**config.mk**
```make
export PLATFORM = ihp-sg13g2
export DESIGN_NAME = menu_controller
export DESIGN_NICKNAME = d
export VERILOG_FILES = /design/src/rtl/menu_controller.sv
export SDC_FILE = /design/constraint.sdc
export NUM_CORES = 1
export LEC_CHECK = 0
export ABC_CLOCK_PERIOD_IN_PS = 1900
export BUFFER_PORTS_ARGS = -buffer_cell sg13g2_buf_2
export CORE_MARGIN = 20
export CORE_UTILIZATION = 45
export CTS_BUF_LIST = sg13g2_buf_16
export DETAILED_ROUTE_END_ITERATION = 10
export HOLD_SLACK_MARGIN = 0.05
export PLACE_DENSITY = 0.66
export SYNTH_ARGS = -nofsm -noshare
export SYNTH_HDL_FRONTEND = slang
export SYNTH_SLANG_ARGS = --single-unit
```
**constraint.sdc**
```tcl
create_clock -name clk -period 1.9 [get_ports clk]
set_input_delay 0.095 -clock clk [delete_from_list [all_inputs] [get_ports clk]]
set_output_delay 0.095 -clock clk [all_outputs]
set_load 0.02 [all_outputs]
```
**src/rtl/menu_controller.sv**
```systemverilog
// Pong game-flow sequencer: button conditioning, MENU/START/PLAY/OVER flow, menu cursor.
// Optional PAUSE state in PLAY is built when MENU_PAUSE_EN is defined.
module menu_controller #(
  parameter logic [15:0] DEBOUNCE_CYCLES = 16'd50000,
  parameter int unsigned NUM_ITEMS       = 4,
  parameter logic [7:0]  GAMEOVER_FRAMES = 8'd180
) (
  input  logic       clk,
  input  logic       rst,
  input  logic       btn_up,
  input  logic       btn_down,
  input  logic       btn_select,
  input  logic       frame_tick,
  input  logic       winner,
  output logic       menu,
  output logic [1:0] cursor,
  output logic [1:0] mode,
  output logic       game_reset,
  output logic       game_run,
  output logic       show_winner
);

  localparam int unsigned NUM_BTN = 3;
  localparam int unsigned CNT_W   = 16;
  localparam logic [1:0]  LAST    = 2'(NUM_ITEMS - 1);

`ifdef MENU_PAUSE_EN
  typedef enum logic [2:0] {
    ST_MENU  = 3'd0,
    ST_START = 3'd1,
    ST_PLAY  = 3'd2,
    ST_OVER  = 3'd3,
    ST_PAUSE = 3'd4
  } state_e;
`else
  typedef enum logic [2:0] {
    ST_MENU  = 3'd0,
    ST_START = 3'd1,
    ST_PLAY  = 3'd2,
    ST_OVER  = 3'd3
  } state_e;
`endif

  logic [NUM_BTN-1:0] btn_raw;
  logic [NUM_BTN-1:0] ev;
  logic               up_ev, down_ev, sel_ev;

  assign btn_raw = {btn_select, btn_down, btn_up};
  assign up_ev   = ev[0];
  assign down_ev = ev[1];
  assign sel_ev  = ev[2];

  // Per button: 2-flop sync, stability counter, registered press-edge pulse.
  for (genvar b = 0; b < NUM_BTN; b++) begin : g_btn
    logic             s1_q, s2_q, db_q, db_d, dbp_q, ev_q;
    logic [CNT_W-1:0] cnt_q, cnt_d;

    always_comb begin
      cnt_d = cnt_q;
      db_d  = db_q;
      if (s2_q == db_q) begin
        cnt_d = '0;
      end else if (cnt_q == DEBOUNCE_CYCLES - 16'd1) begin
        db_d  = s2_q;
        cnt_d = '0;
      end else begin
        cnt_d = cnt_q + 16'd1;
      end
    end

    always_ff @(posedge clk or posedge rst) begin
      if (rst) begin
        s1_q  <= 1'b0;
        s2_q  <= 1'b0;
        db_q  <= 1'b0;
        dbp_q <= 1'b0;
        ev_q  <= 1'b0;
        cnt_q <= '0;
      end else begin
        s1_q  <= btn_raw[b];
        s2_q  <= s1_q;
        db_q  <= db_d;
        dbp_q <= db_q;
        ev_q  <= db_q & ~dbp_q;
        cnt_q <= cnt_d;
      end
    end

    assign ev[b] = ev_q;
  end

  state_e     state_q, state_d;
  logic [1:0] cursor_q, cursor_d;
  logic [1:0] mode_q, mode_d;
  logic [7:0] over_cnt_q, over_cnt_d;
  logic       menu_q, game_reset_q, game_run_q, show_winner_q;

  always_comb begin
    state_d    = state_q;
    cursor_d   = cursor_q;
    mode_d     = mode_q;
    over_cnt_d = over_cnt_q;
    case (state_q)
      ST_MENU: begin
        // Select has priority over a coincident move so mode sees the pre-move cursor.
        if (sel_ev) begin
          state_d = ST_START;
          mode_d  = cursor_q;
        end else if (up_ev && !down_ev) begin
          cursor_d = (cursor_q == 2'd0) ? LAST : cursor_q - 2'd1;
        end else if (down_ev && !up_ev) begin
          cursor_d = (cursor_q == LAST) ? 2'd0 : cursor_q + 2'd1;
        end
      end
      ST_START: state_d = ST_PLAY;
      ST_PLAY: begin
        if (winner) begin
          state_d    = ST_OVER;
          over_cnt_d = '0;
        end
`ifdef MENU_PAUSE_EN
        else if (sel_ev) begin
          state_d = ST_PAUSE;
        end
`endif
      end
      ST_OVER: begin
        if (sel_ev) begin
          state_d = ST_MENU;
        end else if (frame_tick) begin
          over_cnt_d = over_cnt_q + 8'd1;
          if (over_cnt_q == GAMEOVER_FRAMES - 8'd1) state_d = ST_MENU;
        end
      end
`ifdef MENU_PAUSE_EN
      ST_PAUSE: if (sel_ev) state_d = ST_PLAY;
`endif
      default: state_d = ST_MENU;
    endcase
  end

  // Moore outputs registered from next state so they align with the state register.
  always_ff @(posedge clk or posedge rst) begin
    if (rst) begin
      state_q       <= ST_MENU;
      cursor_q      <= 2'd0;
      mode_q        <= 2'd0;
      over_cnt_q    <= 8'd0;
      menu_q        <= 1'b1;
      game_reset_q  <= 1'b0;
      game_run_q    <= 1'b0;
      show_winner_q <= 1'b0;
    end else begin
      state_q       <= state_d;
      cursor_q      <= cursor_d;
      mode_q        <= mode_d;
      over_cnt_q    <= over_cnt_d;
      menu_q        <= (state_d == ST_MENU);
      game_reset_q  <= (state_d == ST_START);
      game_run_q    <= (state_d == ST_PLAY);
      show_winner_q <= (state_d == ST_OVER);
    end
  end

  assign menu        = menu_q;
  assign cursor      = cursor_q;
  assign mode        = mode_q;
  assign game_reset  = game_reset_q;
  assign game_run    = game_run_q;
  assign show_winner = show_winner_q;

endmodule
```
# --- Yosys cells after proc, flatten, opt, wreduce, memory -nomap -nowiden ---
# Cells that the tools add are included.
totals:
  rom_bits: 0
  ramBits: 0
  latch_bits: 0
  in_bits: 7
  register_bits: 82
  memories: 0
  wordCells: 94
classes:
  div_mod_pow: 0
  n_eq_ne: 17
  add_sub_neg: 6
  n_shift: 0
  mul: 0
  order_cmp: 0
  bitwise: 10
  n_reduce_logical: 15
  mux: 20
ops:
  columns: ["operator", "n"]
  rows:
  - ["2-to-1 mux 16 bit", 6]
  - ["adder 16 x 1 -> 16 bit (second input constant)", 3]
  - ["== test 16 bit (second input constant)", 3]
  - ["2-to-1 mux 8 bit", 3]
  - ["case mux 8 bit (2 select lines)", 1]
  - ["2-to-1 mux 3 bit", 5]
  - ["== test 3 x 2 -> 1 bit (second input constant)", 4]
  - ["case mux 3 bit (4 select lines)", 1]
  - ["adder 8 x 1 -> 8 bit (second input constant)", 1]
  - ["== test 8 bit (second input constant)", 1]
  - ["2-to-1 mux 2 bit", 4]
  - ["AND reduction 2 bit", 4]
  - ["NOT 1 bit", 7]
  - ["== test 3 x 1 -> 1 bit (second input constant)", 2]
  - ["logical NOT 3 bit", 2]
  - ["!= test 2 bit (second input constant)", 3]
  - ["AND reduction 4 bit", 1]
  - ["nonzero test 2 bit", 2]
  - ["bitwise AND 1 bit", 3]
  - ["== test 1 bit", 3]
  - ["AND reduction 3 bit", 1]
  - ["adder 2 x 1 -> 2 bit (second input constant)", 1]
  - ["== test 2 bit (second input constant)", 1]
  - ["logical AND 1 bit", 2]
  - ["other kinds (3)", 4]

# --- Logic depth before layout (Yosys ltp) ---
# Gate-level depths: netlist (run 1).
depth:
  word_depth: 6
  mapped_depth: 6

# --- Worst setup path before layout (run 1) ---
# Ideal clock, no wire load.
synth_path:
  path_type: "register to register"
  start: "register g_btn[1].cnt_q[0]"
  end: "register g_btn[1].cnt_q[14]"
  synth_period_minus_slack_ps: 1025
  arrival_ps: 897
  stages_incl_launch_ff: 6
  required_time_ps: 1772
  slack_ps: 875
  setup_time_ps: 128
  path_cell_list: "dfrbpq_1 -> nand4_1 -> buf_4 -> or4_1 -> o21ai_1 -> nor2_1"
synth_between:
  elab_chain_len: 3
synth_lines:
  columns: ["element", "line", "source"]
  rows:
  - ["from (decl)", "56", "logic [CNT_W-1:0] cnt_q, cnt_d;"]
  - ["from (signal assigned)", "85", "cnt_q <= cnt_d;"]
  - ["adder 16 x 1 -> 16 bit / == test 16 bit (equally long branches)", "67, 63", null]
  - ["2-to-1 mux 16 bit *", "63", "end else if (cnt_q == DEBOUNCE_CYCLES - 16'd1) begin"]
  - ["2-to-1 mux 16 bit *", "61", "if (s2_q == db_q) begin"]
  - ["via g_btn[1].cnt_d[14]", "56", null]
# Mark *: on every way through the listed nets, which the timed path passes. The rest lies on a longest branch.
# A chain may end at the register's enable or synchronous reset.

# --- Final worst setup path (run 1) ---
# Same ends and word-level chain as after synthesis.

==> results by group, run 1 <==
Worst setup path
  • Critical path capture point type: flop
  • CP Launch Type: flop
  • Worst path required time: around 2 ns
  • Arrival time at the worst endpoint: approximately 1.4 ns
  • Critical path peak fanout: 8
  • Worst setup path class: reg -> reg

Synthesis
  • Yosys warns: 1
  • Synth area leaders: sg13g2_dfrbpq_1 59%, sg13g2_xnor2_1 7.3%, sg13g2_nor2_1 6.5%
  • Fraction of post-synthesis cell area in the top cell type by area: 0.5866
  • Synth unique cells: 26
  • Syn_area_per_cell: ~19 um2
  • Syn nets: between 300 and 400
  • Number of instances in the synthesized netlist: 359
  • Synthesis-stage register bit count: 81
  • Part of the Yosys area used for sequential elements: 0.5866
  • Netlist area before placement: 0.006764 mm2
  • Top cell type by total area after synthesis: sg13g2_dfrbpq_1

Final layout
  • Relative area change from synthesis to final layout: 16.23%
  • Layout cell share with drive strength beyond 1: 0.08134
  • Diode insertion count for antenna repair: 0
  • Count of non-filler cells in the finished layout: between 400 and 500
  • Final core utilization: 0.5481
  • Layout filler cell count: 749
  • NumNets Final: between 400 and 500

Die
  • Tap cells: 0
  • Placeable core area: ~0.014 mm2
  • Initial core utilization: 0.4716
  • Ports: 15
  • DIE AREA: approximately 0.026 mm2
  • Chip Height: 162.6 um
  • Number of rows created at floorplan: 31
  • Die Width: about 160 um

Placement
  • Placed Cells incl. Taps: ~380
  • Routability cong.: around 0.46
  • Dpl hpwl: 6015 um
  • Worst slack after detailed placement: 0.5541 ns
  • # port buffers: 14

Routing
  • Residual DRC: 0
  • Amount of wire on Metal3 after detailed routing: ~3700 um
  • Initial drt markers: 126
  • Average routed wire per standard cell: roughly 20 um
  • Wire length on Metal2: approximately 4600 um
  • Overall via count from detail_route: around 2,500
  • Total wire length: ~8400 um
  • Router iterations before antenna repair: 4
  • Antenna Violating Nets Remaining: 0
  • Via density per instance: between 5 and 6
  • Metal4 WL post-DR: 139 um

GRT
  • Most congested layer reported by global routing: Metal2
  • Wire length of the first global-routing pass: approximately 15,000 um
  • Initial antenna violation count: 0
  • Metal3 track utilization from global routing: 0.07307
  • Global-route Metal4 utilization: 0
  • Maximum number of pins on one net before global-route repair: 17
  • Vias in the first global route: roughly 2,500
  • Global-route congestion overflow total: 0
  • Global router's overall resource usage: 0.04696
  • Global-route Metal2 utilization: 0.1203

Status
  • Violations in the final reports: max-fanout violations
  • Run status: complete, but fails checks

Timing
  • Pins over their fanout limit: 1
  • Worst clock skew on the final layout: around 0.011 ns
  • Fin. max-slew vios: 0
  • Count of final setup violators: 0
  • Worst Slack Setup Final: 0.5448 ns
  • Final period demand of the worst path: ~1.4 ns
  • Fin Setup TNS: 0 ns
  • Unrepaired setup endpoints after global routing: no
  • Final hold violation count: 0
  • Max Clock Freq: approximately 0.74 GHz
  • Share of the cycle needed by the critical path after routing: 0.7133
  • Relative slew slack: 0.8395
  • Slew at the pin closest to its max-slew limit: around 0.40 ns

Clock network
  • Clock H-tree levels: 4
  • Clock transition time at the flip-flop clock pins of the worst setup and hold paths: about 0.020 ns
  • TritonCTS clock tree: done
  • Cell at the root of the clock tree: sg13g2_buf_16
  • Number of CTS-inserted buffers: 17
  • Max Buffers Root-to-Sink: 2
  • Number of gates resized after cts: 0
  • Clock latency reported for the late side of the worst-skew pair: 0.22 ns
  • Sinks on Clock Net: a little over 80
  • Number of setup buffers added after CTS: 0

Job
  • Max cap viols: 0

Power and ir drop
  • Lkg Pwr: 455.7 nW
  • Largest vdd supply drop: 0.009759 V
  • Total power draw: around 4.5 mW
  • Power density normalized to cell area: between 500 and 600 mW/mm2

Hold path
  • Kind of path behind the tightest hold check: in -> async
==> cell usage after synthesis <==
cell type and n:
sg13g2_mux2_1 9, sg13g2_xor2_1 16, sg13g2_inv_1 16, sg13g2_nor2b_1 11, sg13g2_a21oi_1 4, sg13g2_nand4_1 15, sg13g2_nor4_1 14, sg13g2_nand3b_1 2
sg13g2_buf_2 1, sg13g2_buf_4 2, sg13g2_buf_1 7, sg13g2_nand2b_1 6, sg13g2_or4_1 3, sg13g2_nor2_1 61, sg13g2_a21o_1 3, sg13g2_and2_1 6
sg13g2_nor3_1 9, sg13g2_o21ai_1 9, sg13g2_nand2_1 22, sg13g2_and4_1 5, sg13g2_nand3_1 15, sg13g2_dfrbpq_1 81, sg13g2_a22oi_1 2, sg13g2_xnor2_1 34
sg13g2_nor4_2 1, sg13g2_or2_1 5
==> routing by layer <==
| metal | vias to the layer above | part of all wire |
|---|---|---|
| Metal4 | 0 | 0.016 |
| Metal5 | - | 0 |
| Metal1 | 1376 | - |
| Metal2 | 1054 | 0.54 |
| Metal3 | 30 | 0.44 |
==> cell families after synthesis <==
logic type,synth area share
xor gates and xnor gates,0.1073
muxes,0.02414
AOI/OAI and AO/OA,0.02628
buffers and inverters,0.02602
and+or+nand+nor,0.2296
DFF,0.5866
==> cell usage in the layout, fill, tap and decap left out, types with 5 or more instances in the layout <==
master            n
sg13g2_nor3_1     9
sg13g2_nand3_1   15
sg13g2_buf_1     17
sg13g2_and4_1     5
sg13g2_nand2b_1   6
sg13g2_xor2_1    16
sg13g2_xnor2_1   34
sg13g2_mux2_1     9
sg13g2_dfrbpq_1  81
sg13g2_or2_1      5
sg13g2_nand2_1   22
sg13g2_inv_1     31
sg13g2_nor2_1    61
sg13g2_nand4_1   15
sg13g2_nor4_1    14
sg13g2_and2_1     6
sg13g2_nor2b_1   11
sg13g2_o21ai_1    9
sg13g2_buf_16    17
sg13g2_buf_2     16
==> stage by stage <==
step	hold WS, ns	instance area, um2
5_1_grt	0.1870	7862
4_1_cts	0.1782	7862
3_5_place_dp	0.1865	6944
3_3_place_gp	0.1841	6944
6_report	0.1860	7862
2_1_floorplan	0.1272	6764
==> power breakdown <==
| part | total, mW | internal, mW | switching, mW |
|---|---|---|---|
| logic | 0.155 | 0.0745 | 0.0802 |
| registers | 2.46 | 2.40 | 0.0537 |
| clock network | 1.87 | 1.31 | 0.553 |
| total | 4.48 | 3.79 | 0.687 |
==> timing repair <==
action / in CTS / in global routing
endpoints found under the setup margin: 0 / 0
hold buffers: 4 / 0
hold endpoints to repair: 4 / 0
==> critical path: stages, from the launching register on <==
cell	delay [ns]
sg13g2_dfrbpq_1	0.23
sg13g2_nand4_1	0.38
sg13g2_or4_1	0.29
sg13g2_o21ai_1	0.24
sg13g2_nor2_1	0.09
==> area by class of cell <==
cell class              instances  area (um2)  area share
multi-input cells             252        2620      0.3333
clock inverters                15       81.65     0.01039
clock buffers                  17       771.1     0.09808
inverters                      16       87.09     0.01108
repair buffers                 37       333.9     0.04246
flip-flops and latches         81        3968      0.5047
==> registers in the layout (all words and copies together) (netlist names), 2 cells and up <==
name,cells
over_cnt_q,8
g_btn.dbp_q,3
g_btn.cnt_q,48
g_btn.s2_q,3
cursor,2
g_btn.ev_q,2
mode,2
g_btn.db_q,3
state_q,2
g_btn.s1_q,3
==> final timing paths <==
kind	slack, ns	startpoint	endpoint	cells after the start
max in group asynchronous	1.16	rst	g_btn[1].s1_q$_DFF_PP0_	5
worst max-delay path	0.54	g_btn[1].cnt_q[0]$_DFF_PP0_	g_btn[1].cnt_q[14]$_DFF_PP0_	4
worst min-delay path	0.19	rst	g_btn[0].ev_q$_DFF_PP0_	2
min in group clk	0.19	g_btn[0].s1_q$_DFF_PP0_	g_btn[0].s2_q$_DFF_PP0_	0
worst max register to register	0.54	g_btn[1].cnt_q[0]$_DFF_PP0_	g_btn[1].cnt_q[14]$_DFF_PP0_	4
worst min register to register	0.19	g_btn[0].s1_q$_DFF_PP0_	g_btn[0].s2_q$_DFF_PP0_	0
Power figures use the tool's default switching activity.
==> run 2: changes to the inputs <==
--- a/config.mk
+++ b/config.mk
@@ -5,7 +5,8 @@
 export SDC_FILE = /design/constraint.sdc
 export NUM_CORES = 1
 export LEC_CHECK = 0
-export ABC_CLOCK_PERIOD_IN_PS = 1900
+export ABC_AREA = 1
+export ABC_CLOCK_PERIOD_IN_PS = 1300
 export BUFFER_PORTS_ARGS = -buffer_cell sg13g2_buf_2
 export CORE_MARGIN = 20
 export CORE_UTILIZATION = 45
==> constraint.sdc (replaced) <==
create_clock -name clk -period 1.3 [get_ports clk]
set_input_delay 0.065 -clock clk [delete_from_list [all_inputs] [get_ports clk]]
set_output_delay 0.065 -clock clk [all_outputs]
set_load 0.02 [all_outputs]
==> results by group, run 2 <==
Clock network
  • Sinks on Clock Net: between 80 and 90
  • Clock H-tree levels: 4
  • Clock latency reported for the late side of the worst-skew pair: 0.21 ns
  • Cell at the root of the clock tree: sg13g2_buf_16
  • Clock transition time at the flip-flop clock pins of the worst setup and hold paths: around 0.020 ns
  • TritonCTS clock tree: done
  • Number of CTS-inserted buffers: 17
  • Max Buffers Root-to-Sink: 2

Placement
  • Placed Cells incl. Taps: 409
  • Routability cong.: ~0.48
  • Dpl hpwl: between 6000 and 7000 um
  • # port buffers: 14
  • Worst slack after detailed placement: -0.0007366 ns

Timing
  • Share of the cycle needed by the critical path after routing: 1.003
  • Fin Setup TNS: -0.003676 ns
  • Final hold violation count: 0
  • Pins over their fanout limit: 1
  • Relative slew slack: 0.9128
  • Unrepaired setup endpoints after global routing: yes
  • Count of final setup violators: 1
  • Worst clock skew on the final layout: ~0.0049 ns
  • Worst Slack Setup Final: -0.003676 ns
  • Fin. max-slew vios: 0
  • Slew at the pin closest to its max-slew limit: 0.2187 ns
  • Max Clock Freq: about 0.77 GHz
  • Final period demand of the worst path: between 1 and 1.5 ns

Hold path
  • Kind of path behind the tightest hold check: in -> reg
  • Hold path depth: 3

Worst setup path
  • Arrival time at the worst endpoint: 1.40 ns
  • CP Launch Type: flop
  • Critical path peak fanout: 5
  • Worst setup path class: reg -> reg
  • Critical path capture point type: flop
  • Worst path required time: 1.39 ns
  • Number of cell instances on the worst register-to-register path: 9
  • FF-to-FF setup slack: -0.004 ns

Power and ir drop
  • Net switching power: around 0.99 mW
  • P_int: between 5 and 6 mW
  • Total power draw: 6.499 mW
  • Switching power as a share of total power: 0.1522
  • Lkg Pwr: 402.0 nW
  • Proportion of power drawn by the clock network: 0.420
  • Power density normalized to cell area: 841.6 mW/mm2
  • Share of power burned in registers: 0.547
  • Combinational cell fraction of total power: 0.033
  • Largest vdd supply drop: about 0.0078 V

Die
  • Number of rows created at floorplan: 30
  • Tap cells: 0
  • DIE AREA: ~0.025 mm2
  • Die Width: between 150 and 200 um
  • Initial core utilization: 0.4711
  • Chip Height: roughly 160 um
  • Placeable core area: 0.01339 mm2
  • Ports: 15

Synthesis
  • Number of instances in the synthesized netlist: around 360
  • Most common cell in the netlist: sg13g2_dfrbpq_1
  • Most common library cells after synthesis: 81 x sg13g2_dfrbpq_1, 66 x sg13g2_nor2_1, 59 x sg13g2_inv_1
  • Fraction of post-synthesis cell area in the top cell type by area: 0.6290
  • Synthesis-stage register bit count: 81
  • Yosys warns: 1
  • Synth unique cells: 21
  • Top cell type by total area after synthesis: sg13g2_dfrbpq_1
  • Synth area leaders: sg13g2_dfrbpq_1 63%, sg13g2_nor2_1 7.6%, sg13g2_nor3_1 6.2%
  • Most common flop cell mapped by yosys: sg13g2_dfrbpq_1
  • Netlist area before placement: about 0.0063 mm2
  • Syn nets: 370
  • Part of the Yosys area used for sequential elements: 0.6290
  • Syn_area_per_cell: around 17 um2

GRT
  • Initial antenna violation count: 0
  • Wire length of the first global-routing pass: approximately 14,000 um
  • Global-route congestion overflow total: 0
  • Global router's overall resource usage: 0.04854
  • Maximum number of pins on one net before global-route repair: 17
  • Vias in the first global route: ~2,500

Final layout
  • Diode insertion count for antenna repair: 0
  • Commonest non-fill, non-tap cells in the layout: 75 x sg13g2_dfrbpq_1, 71 x sg13g2_inv_1, 62 x sg13g2_nor2_1
  • Top reg by flops: g_btn.cnt_q
  • Number of flip-flops under the largest register name: between 40 and 50
  • Largest registers: g_btn.cnt_q x48, over_cnt_q x8
  • Layout cell share with drive strength beyond 1: 0.1495
  • Area used by sequential logic in the layout: roughly 0.0040 mm2
  • Layout filler cell count: a little under 700
  • NumNets Final: between 400 and 500
  • Area taken by multi-input logic gates: between 0.002 and 0.0025 mm2
  • Most common cell after layout, fill and taps aside: sg13g2_dfrbpq_1
  • Relative area change from synthesis to final layout: 22.40%
  • Final core utilization: 0.5767
  • Count of non-filler cells in the finished layout: 455

Routing
  • Initial drt markers: between 90 and 100
  • Residual DRC: 0
  • Via density per instance: approximately 5.6
  • Overall via count from detail_route: ~2,500
  • Total wire length: 8611 um
  • Antenna Violating Nets Remaining: 0
  • Router iterations before antenna repair: 6
  • Average routed wire per standard cell: 18.93 um

Status
  • Run status: complete, but fails checks
  • Violations in the final reports: max-fanout violations, negative setup slack

Job
  • Max cap viols: 0
-- run 2: metrics by stage --
stage	hold slack, ns	cell area (um2)
after global routing	0.08425	7722
after global placement	0.1565	6673
final	0.07279	7722
after floorplan	0.09723	6310
after CTS	0.05679	7584
after detailed placement	0.1566	6673
-- run 2: logic make-up after synthesis --
family | count (synthesis) | synth area share
simple gates | 194 | 0.2672
xor+xnor | 8 | 0.01841
buf+inv | 59 | 0.05091
compound gates | 18 | 0.02588
flops | 81 | 0.6290
mux | 3 | 0.008628
-- run 2: final timing paths --
| path | to | from |
|---|---|---|
| setup / recovery | g_btn[2].cnt_q[15]$_DFF_PP0_ | g_btn[2].cnt_q[0]$_DFF_PP0_ |
| hold / removal | show_winner$_DFF_PP0_ | winner |
| setup reg to reg | g_btn[2].cnt_q[15]$_DFF_PP0_ | g_btn[2].cnt_q[0]$_DFF_PP0_ |
| hold reg to reg | g_btn[1].s2_q$_DFF_PP0_ | g_btn[1].s1_q$_DFF_PP0_ |
| max in group asynchronous | g_btn[2].cnt_q[2]$_DFF_PP0_ | rst |
| min in group asynchronous | g_btn[1].cnt_q[0]$_DFF_PP0_ | rst |
-- run 2: critical path, cell delays in order (launching register included) --
cell	delay, ns
sg13g2_dfrbpq_2	0.19
sg13g2_nand3_1	0.13
sg13g2_nor2b_2	0.07
sg13g2_nand4_1	0.15
sg13g2_nor3_2	0.13
sg13g2_nand3_1	0.14
sg13g2_nor3_2	0.19
sg13g2_nand3_1	0.10
sg13g2_nand2_1	0.05
sg13g2_nor2_1	0.03
-- run 2: per-layer routing --
| layer | vias to the layer above | wire length (um) | track usage | part of all wire |
|---|---|---|---|---|
| Metal1 | 1408 | - | - | - |
| Metal2 | 1121 | 4982 | 0.1219 | 0.58 |
| Metal3 | 16 | 3525 | 0.07741 | 0.41 |
| Metal4 | 0 | 104 | 0 | 0.012 |
| Metal5 | - | 0 | 0 | 0 |
-- run 2: timing repair --
item                                   in CTS  in global routing
setup buffers                               1                 10
pin swaps                                   0                 13
setup endpoints to repair                   2                 13
endpoints found under the hold margin       3                  0
gates resized for setup                     0                 20
cloned                                      0                  0
hold buffers                                3                  0
-- run 2: area by class of cell --
type,instances,area share
Clock buffer,17,0.09986
Clock inverter,15,0.01057
Inverter,59,0.04229
Multi-Input combinational cell,223,0.2676
Sequential cell,81,0.5153
Timing Repair Buffer,60,0.06438
-- run 2: power by group through the flow --
| stage | sequential, mW | combinational [mW] | clock, mW |
|---|---|---|---|
| after detailed placement | 3.58 | 0.204 | 0 |
| after CTS | 3.55 | 0.213 | 2.78 |
| after global routing | 3.56 | 0.246 | 2.87 |
| final | 3.55 | 0.214 | 2.73 |
| after global placement | 3.57 | 0.198 | 0 |
| after floorplan | 3.57 | 0.141 | 0 |
==> run 3: changes to the inputs <==
--- a/config.mk
+++ b/config.mk
@@ -6,14 +6,14 @@
 export NUM_CORES = 1
 export LEC_CHECK = 0
 export ABC_AREA = 1
-export ABC_CLOCK_PERIOD_IN_PS = 1300
+export ABC_CLOCK_PERIOD_IN_PS = 1100
 export BUFFER_PORTS_ARGS = -buffer_cell sg13g2_buf_2
 export CORE_MARGIN = 20
 export CORE_UTILIZATION = 45
 export CTS_BUF_LIST = sg13g2_buf_16
 export DETAILED_ROUTE_END_ITERATION = 10
 export HOLD_SLACK_MARGIN = 0.05
-export PLACE_DENSITY = 0.66
+export PLACE_DENSITY = 0.69
 export SYNTH_ARGS = -nofsm -noshare
 export SYNTH_HDL_FRONTEND = slang
 export SYNTH_SLANG_ARGS = --single-unit
==> constraint.sdc (replaced) <==
create_clock -name clk -period 1.1 [get_ports clk]
set_input_delay 0.055 -clock clk [delete_from_list [all_inputs] [get_ports clk]]
set_output_delay 0.055 -clock clk [all_outputs]
set_load 0.02 [all_outputs]
==> results by group, run 3 (synthesized netlist as in run 2, its figures left out) <==
Timing
  • Pins over their fanout limit: 1
  • Share of the cycle needed by the critical path after routing: 1.182
  • WHS: approximately 0.10 ns
  • Fin. max-slew vios: 0
  • Worst Slack Setup Final: -0.1998 ns
  • Worst clock skew on the final layout: between 0.007 and 0.008 ns
  • Final period demand of the worst path: around 1.3 ns
  • Relative slew slack: 0.9119
  • Count of final setup violators: 17
  • Final hold violation count: 0
  • Unrepaired setup endpoints after global routing: yes
  • Fin Setup TNS: -1.640 ns
  • Slew at the pin closest to its max-slew limit: about 0.22 ns
  • Max Clock Freq: 0.7694 GHz

Placement
  • # port buffers: 14
  • Dpl hpwl: approximately 6500 um
  • Routability cong.: approximately 0.48

Job
  • Max cap viols: 0

Final layout
  • Area used by sequential logic in the layout: between 0.003 and 0.004 mm2
  • Diode insertion count for antenna repair: 0
  • Area taken by multi-input logic gates: roughly 0.0022 mm2
  • Most common cell after layout, fill and taps aside: sg13g2_dfrbpq_1
  • Top reg by flops: g_btn.cnt_q
  • NumNets Final: around 480
  • Commonest non-fill, non-tap cells in the layout: 76 x sg13g2_dfrbpq_1, 65 x sg13g2_inv_1, 59 x sg13g2_buf_1
  • Layout filler cell count: roughly 660
  • Layout cell share with drive strength beyond 1: 0.2229
  • Number of flip-flops under the largest register name: 48
  • Largest registers: g_btn.cnt_q x48, over_cnt_q x8
  • Relative area change from synthesis to final layout: 28.76%

Routing
  • Residual DRC: 0
  • Via density per instance: approximately 5.5
  • Initial drt markers: 140
  • Overall via count from detail_route: between 2,000 and 3,000
  • Total wire length: ~9700 um
  • Router iterations before antenna repair: 4
  • Average routed wire per standard cell: 19.93 um
  • Antenna Violating Nets Remaining: 0

Worst setup path
  • Cell class contributing the biggest share of worst-path delay: simple AND/OR/NAND/NOR gates
  • Critical Path Slowest Stage Cell: sg13g2_dfrbpq_1
  • CP cell instances: nand3_1 > nor2b_2 > nand4_1 > nor3_2 > nand3_1 > nor3_2 > buf_1 > o21ai_1 > nor2b_1
  • Worst path max stage delay: approximately 0.18 ns
  • Worst setup path class: reg -> reg
  • Critical path capture point type: flop
  • Worst path required time: approximately 1.2 ns
  • Critical path buffers and inverters: 1
  • Arrival time at the worst endpoint: 1.39 ns
  • Critical path peak fanout: 4
  • CP Launch Type: flop

Power and ir drop
  • Largest vdd supply drop: about 0.013 V
  • Total power draw: 7.747 mW
  • Lkg Pwr: about 390 nW
  • Power density normalized to cell area: approximately 950 mW/mm2

Die
  • Initial core utilization: 0.4711
  • Die Width: 158.4 um
  • Ports: 15
  • Placeable core area: roughly 0.013 mm2
  • Tap cells: 0
  • Number of rows created at floorplan: 30
  • DIE AREA: roughly 0.025 mm2
  • Chip Height: between 150 and 200 um

Status
  • Run status: complete, but fails checks
  • Violations in the final reports: max-fanout violations, negative setup slack

Clock network
  • Max Buffers Root-to-Sink: 2
  • Sinks on Clock Net: just over 80
  • Clock H-tree levels: 4
  • Clock latency reported for the late side of the worst-skew pair: between 0.2 and 0.25 ns
  • Number of CTS-inserted buffers: 17
  • Cell at the root of the clock tree: sg13g2_buf_16
  • TritonCTS clock tree: done
  • Clock transition time at the flip-flop clock pins of the worst setup and hold paths: roughly 0.020 ns

GRT
  • Wire length of the first global-routing pass: between 15,000 and 20,000 um
  • Global-route congestion overflow total: 0
  • Maximum number of pins on one net before global-route repair: 17
  • Global router's overall resource usage: 0.05426
  • Vias in the first global route: between 2,000 and 3,000
  • Initial antenna violation count: 0

Hold path
  • Kind of path behind the tightest hold check: in -> async
run 3: changes by cell type in the layout (fill, tap and decap cells not counted), sizes merged:
cell	change
buf	+34
run 3: worst reg2reg max path, stage by stage, from the launching register on:
cell and delay, ns:
sg13g2_dfrbpq_1 0.18, sg13g2_nand3_1 0.12, sg13g2_nor2b_2 0.07, sg13g2_nand4_1 0.15, sg13g2_nor3_2 0.11, sg13g2_nand3_1 0.15, sg13g2_nor3_2 0.16, sg13g2_buf_1 0.11
sg13g2_o21ai_1 0.07, sg13g2_nor2b_1 0.06
run 3: through the flow:
stage	setup WS, ns	area (um2)	cells	utilization
6_report	-0.1998	8123	489	0.6066
3_5_place_dp	-0.1495	6895	437	0.5149
2_1_floorplan	-0.1478	6320	363	-
4_1_cts	-0.1726	7914	481	0.5911
3_3_place_gp	-0.08918	6895	437	0.5149
5_1_grt	-0.3505	8123	489	0.6066
run 3: path summary, 6_finish.rpt:
kind | start | end | slack (ns) | depth (start not counted)
worst max register to register | g_btn[2].cnt_q[1]$_DFF_PP0_ | g_btn[2].cnt_q[14]$_DFF_PP0_ | -0.20 | 9
worst min register to register | g_btn[0].s1_q$_DFF_PP0_ | g_btn[0].s2_q$_DFF_PP0_ | 0.19 | 0
worst min-delay path | rst | g_btn[0].cnt_q[13]$_DFF_PP0_ | 0.10 | 2
max in group asynchronous | rst | g_btn[0].cnt_q[15]$_DFF_PP0_ | 0.59 | 4
min in group clk | winner | show_winner$_DFF_PP0_ | 0.13 | 4
worst max-delay path | g_btn[2].cnt_q[1]$_DFF_PP0_ | g_btn[2].cnt_q[14]$_DFF_PP0_ | -0.20 | 9
run 3: power breakdown:
part / switching, mW / internal, mW / total [mW]
registers: 0.0558 / 4.15 / 4.21
clock network: 0.967 / 2.27 / 3.24
logic: 0.191 / 0.112 / 0.303
run 3: area by class of cell:
cell class,instances,area share
Clock buffer,17,0.09493
Clock inverter,15,0.01005
Inverter,59,0.04155
Multi-Input combinational cell,223,0.2694
Sequential cell,81,0.4896
Timing Repair Buffer,94,0.09448
run 3: timing repair:
item	CTS	global route
gates resized for setup	15	38
hold buffers	3	0
setup buffers	13	33
hold endpoints to repair	3	0
pin swaps	9	16
setup endpoints to repair	15	31
run 3: per-layer routing:
layer | part of all wire | GRT usage | wire, um | up-vias
Metal5 | 0 | 0 | 0 | -
Metal4 | 0.023 | 0 | 228 | 0
Metal3 | 0.37 | 0.07631 | 3640 | 50
Metal2 | 0.60 | 0.1497 | 5875 | 1166
Metal1 | - | - | - | 1483
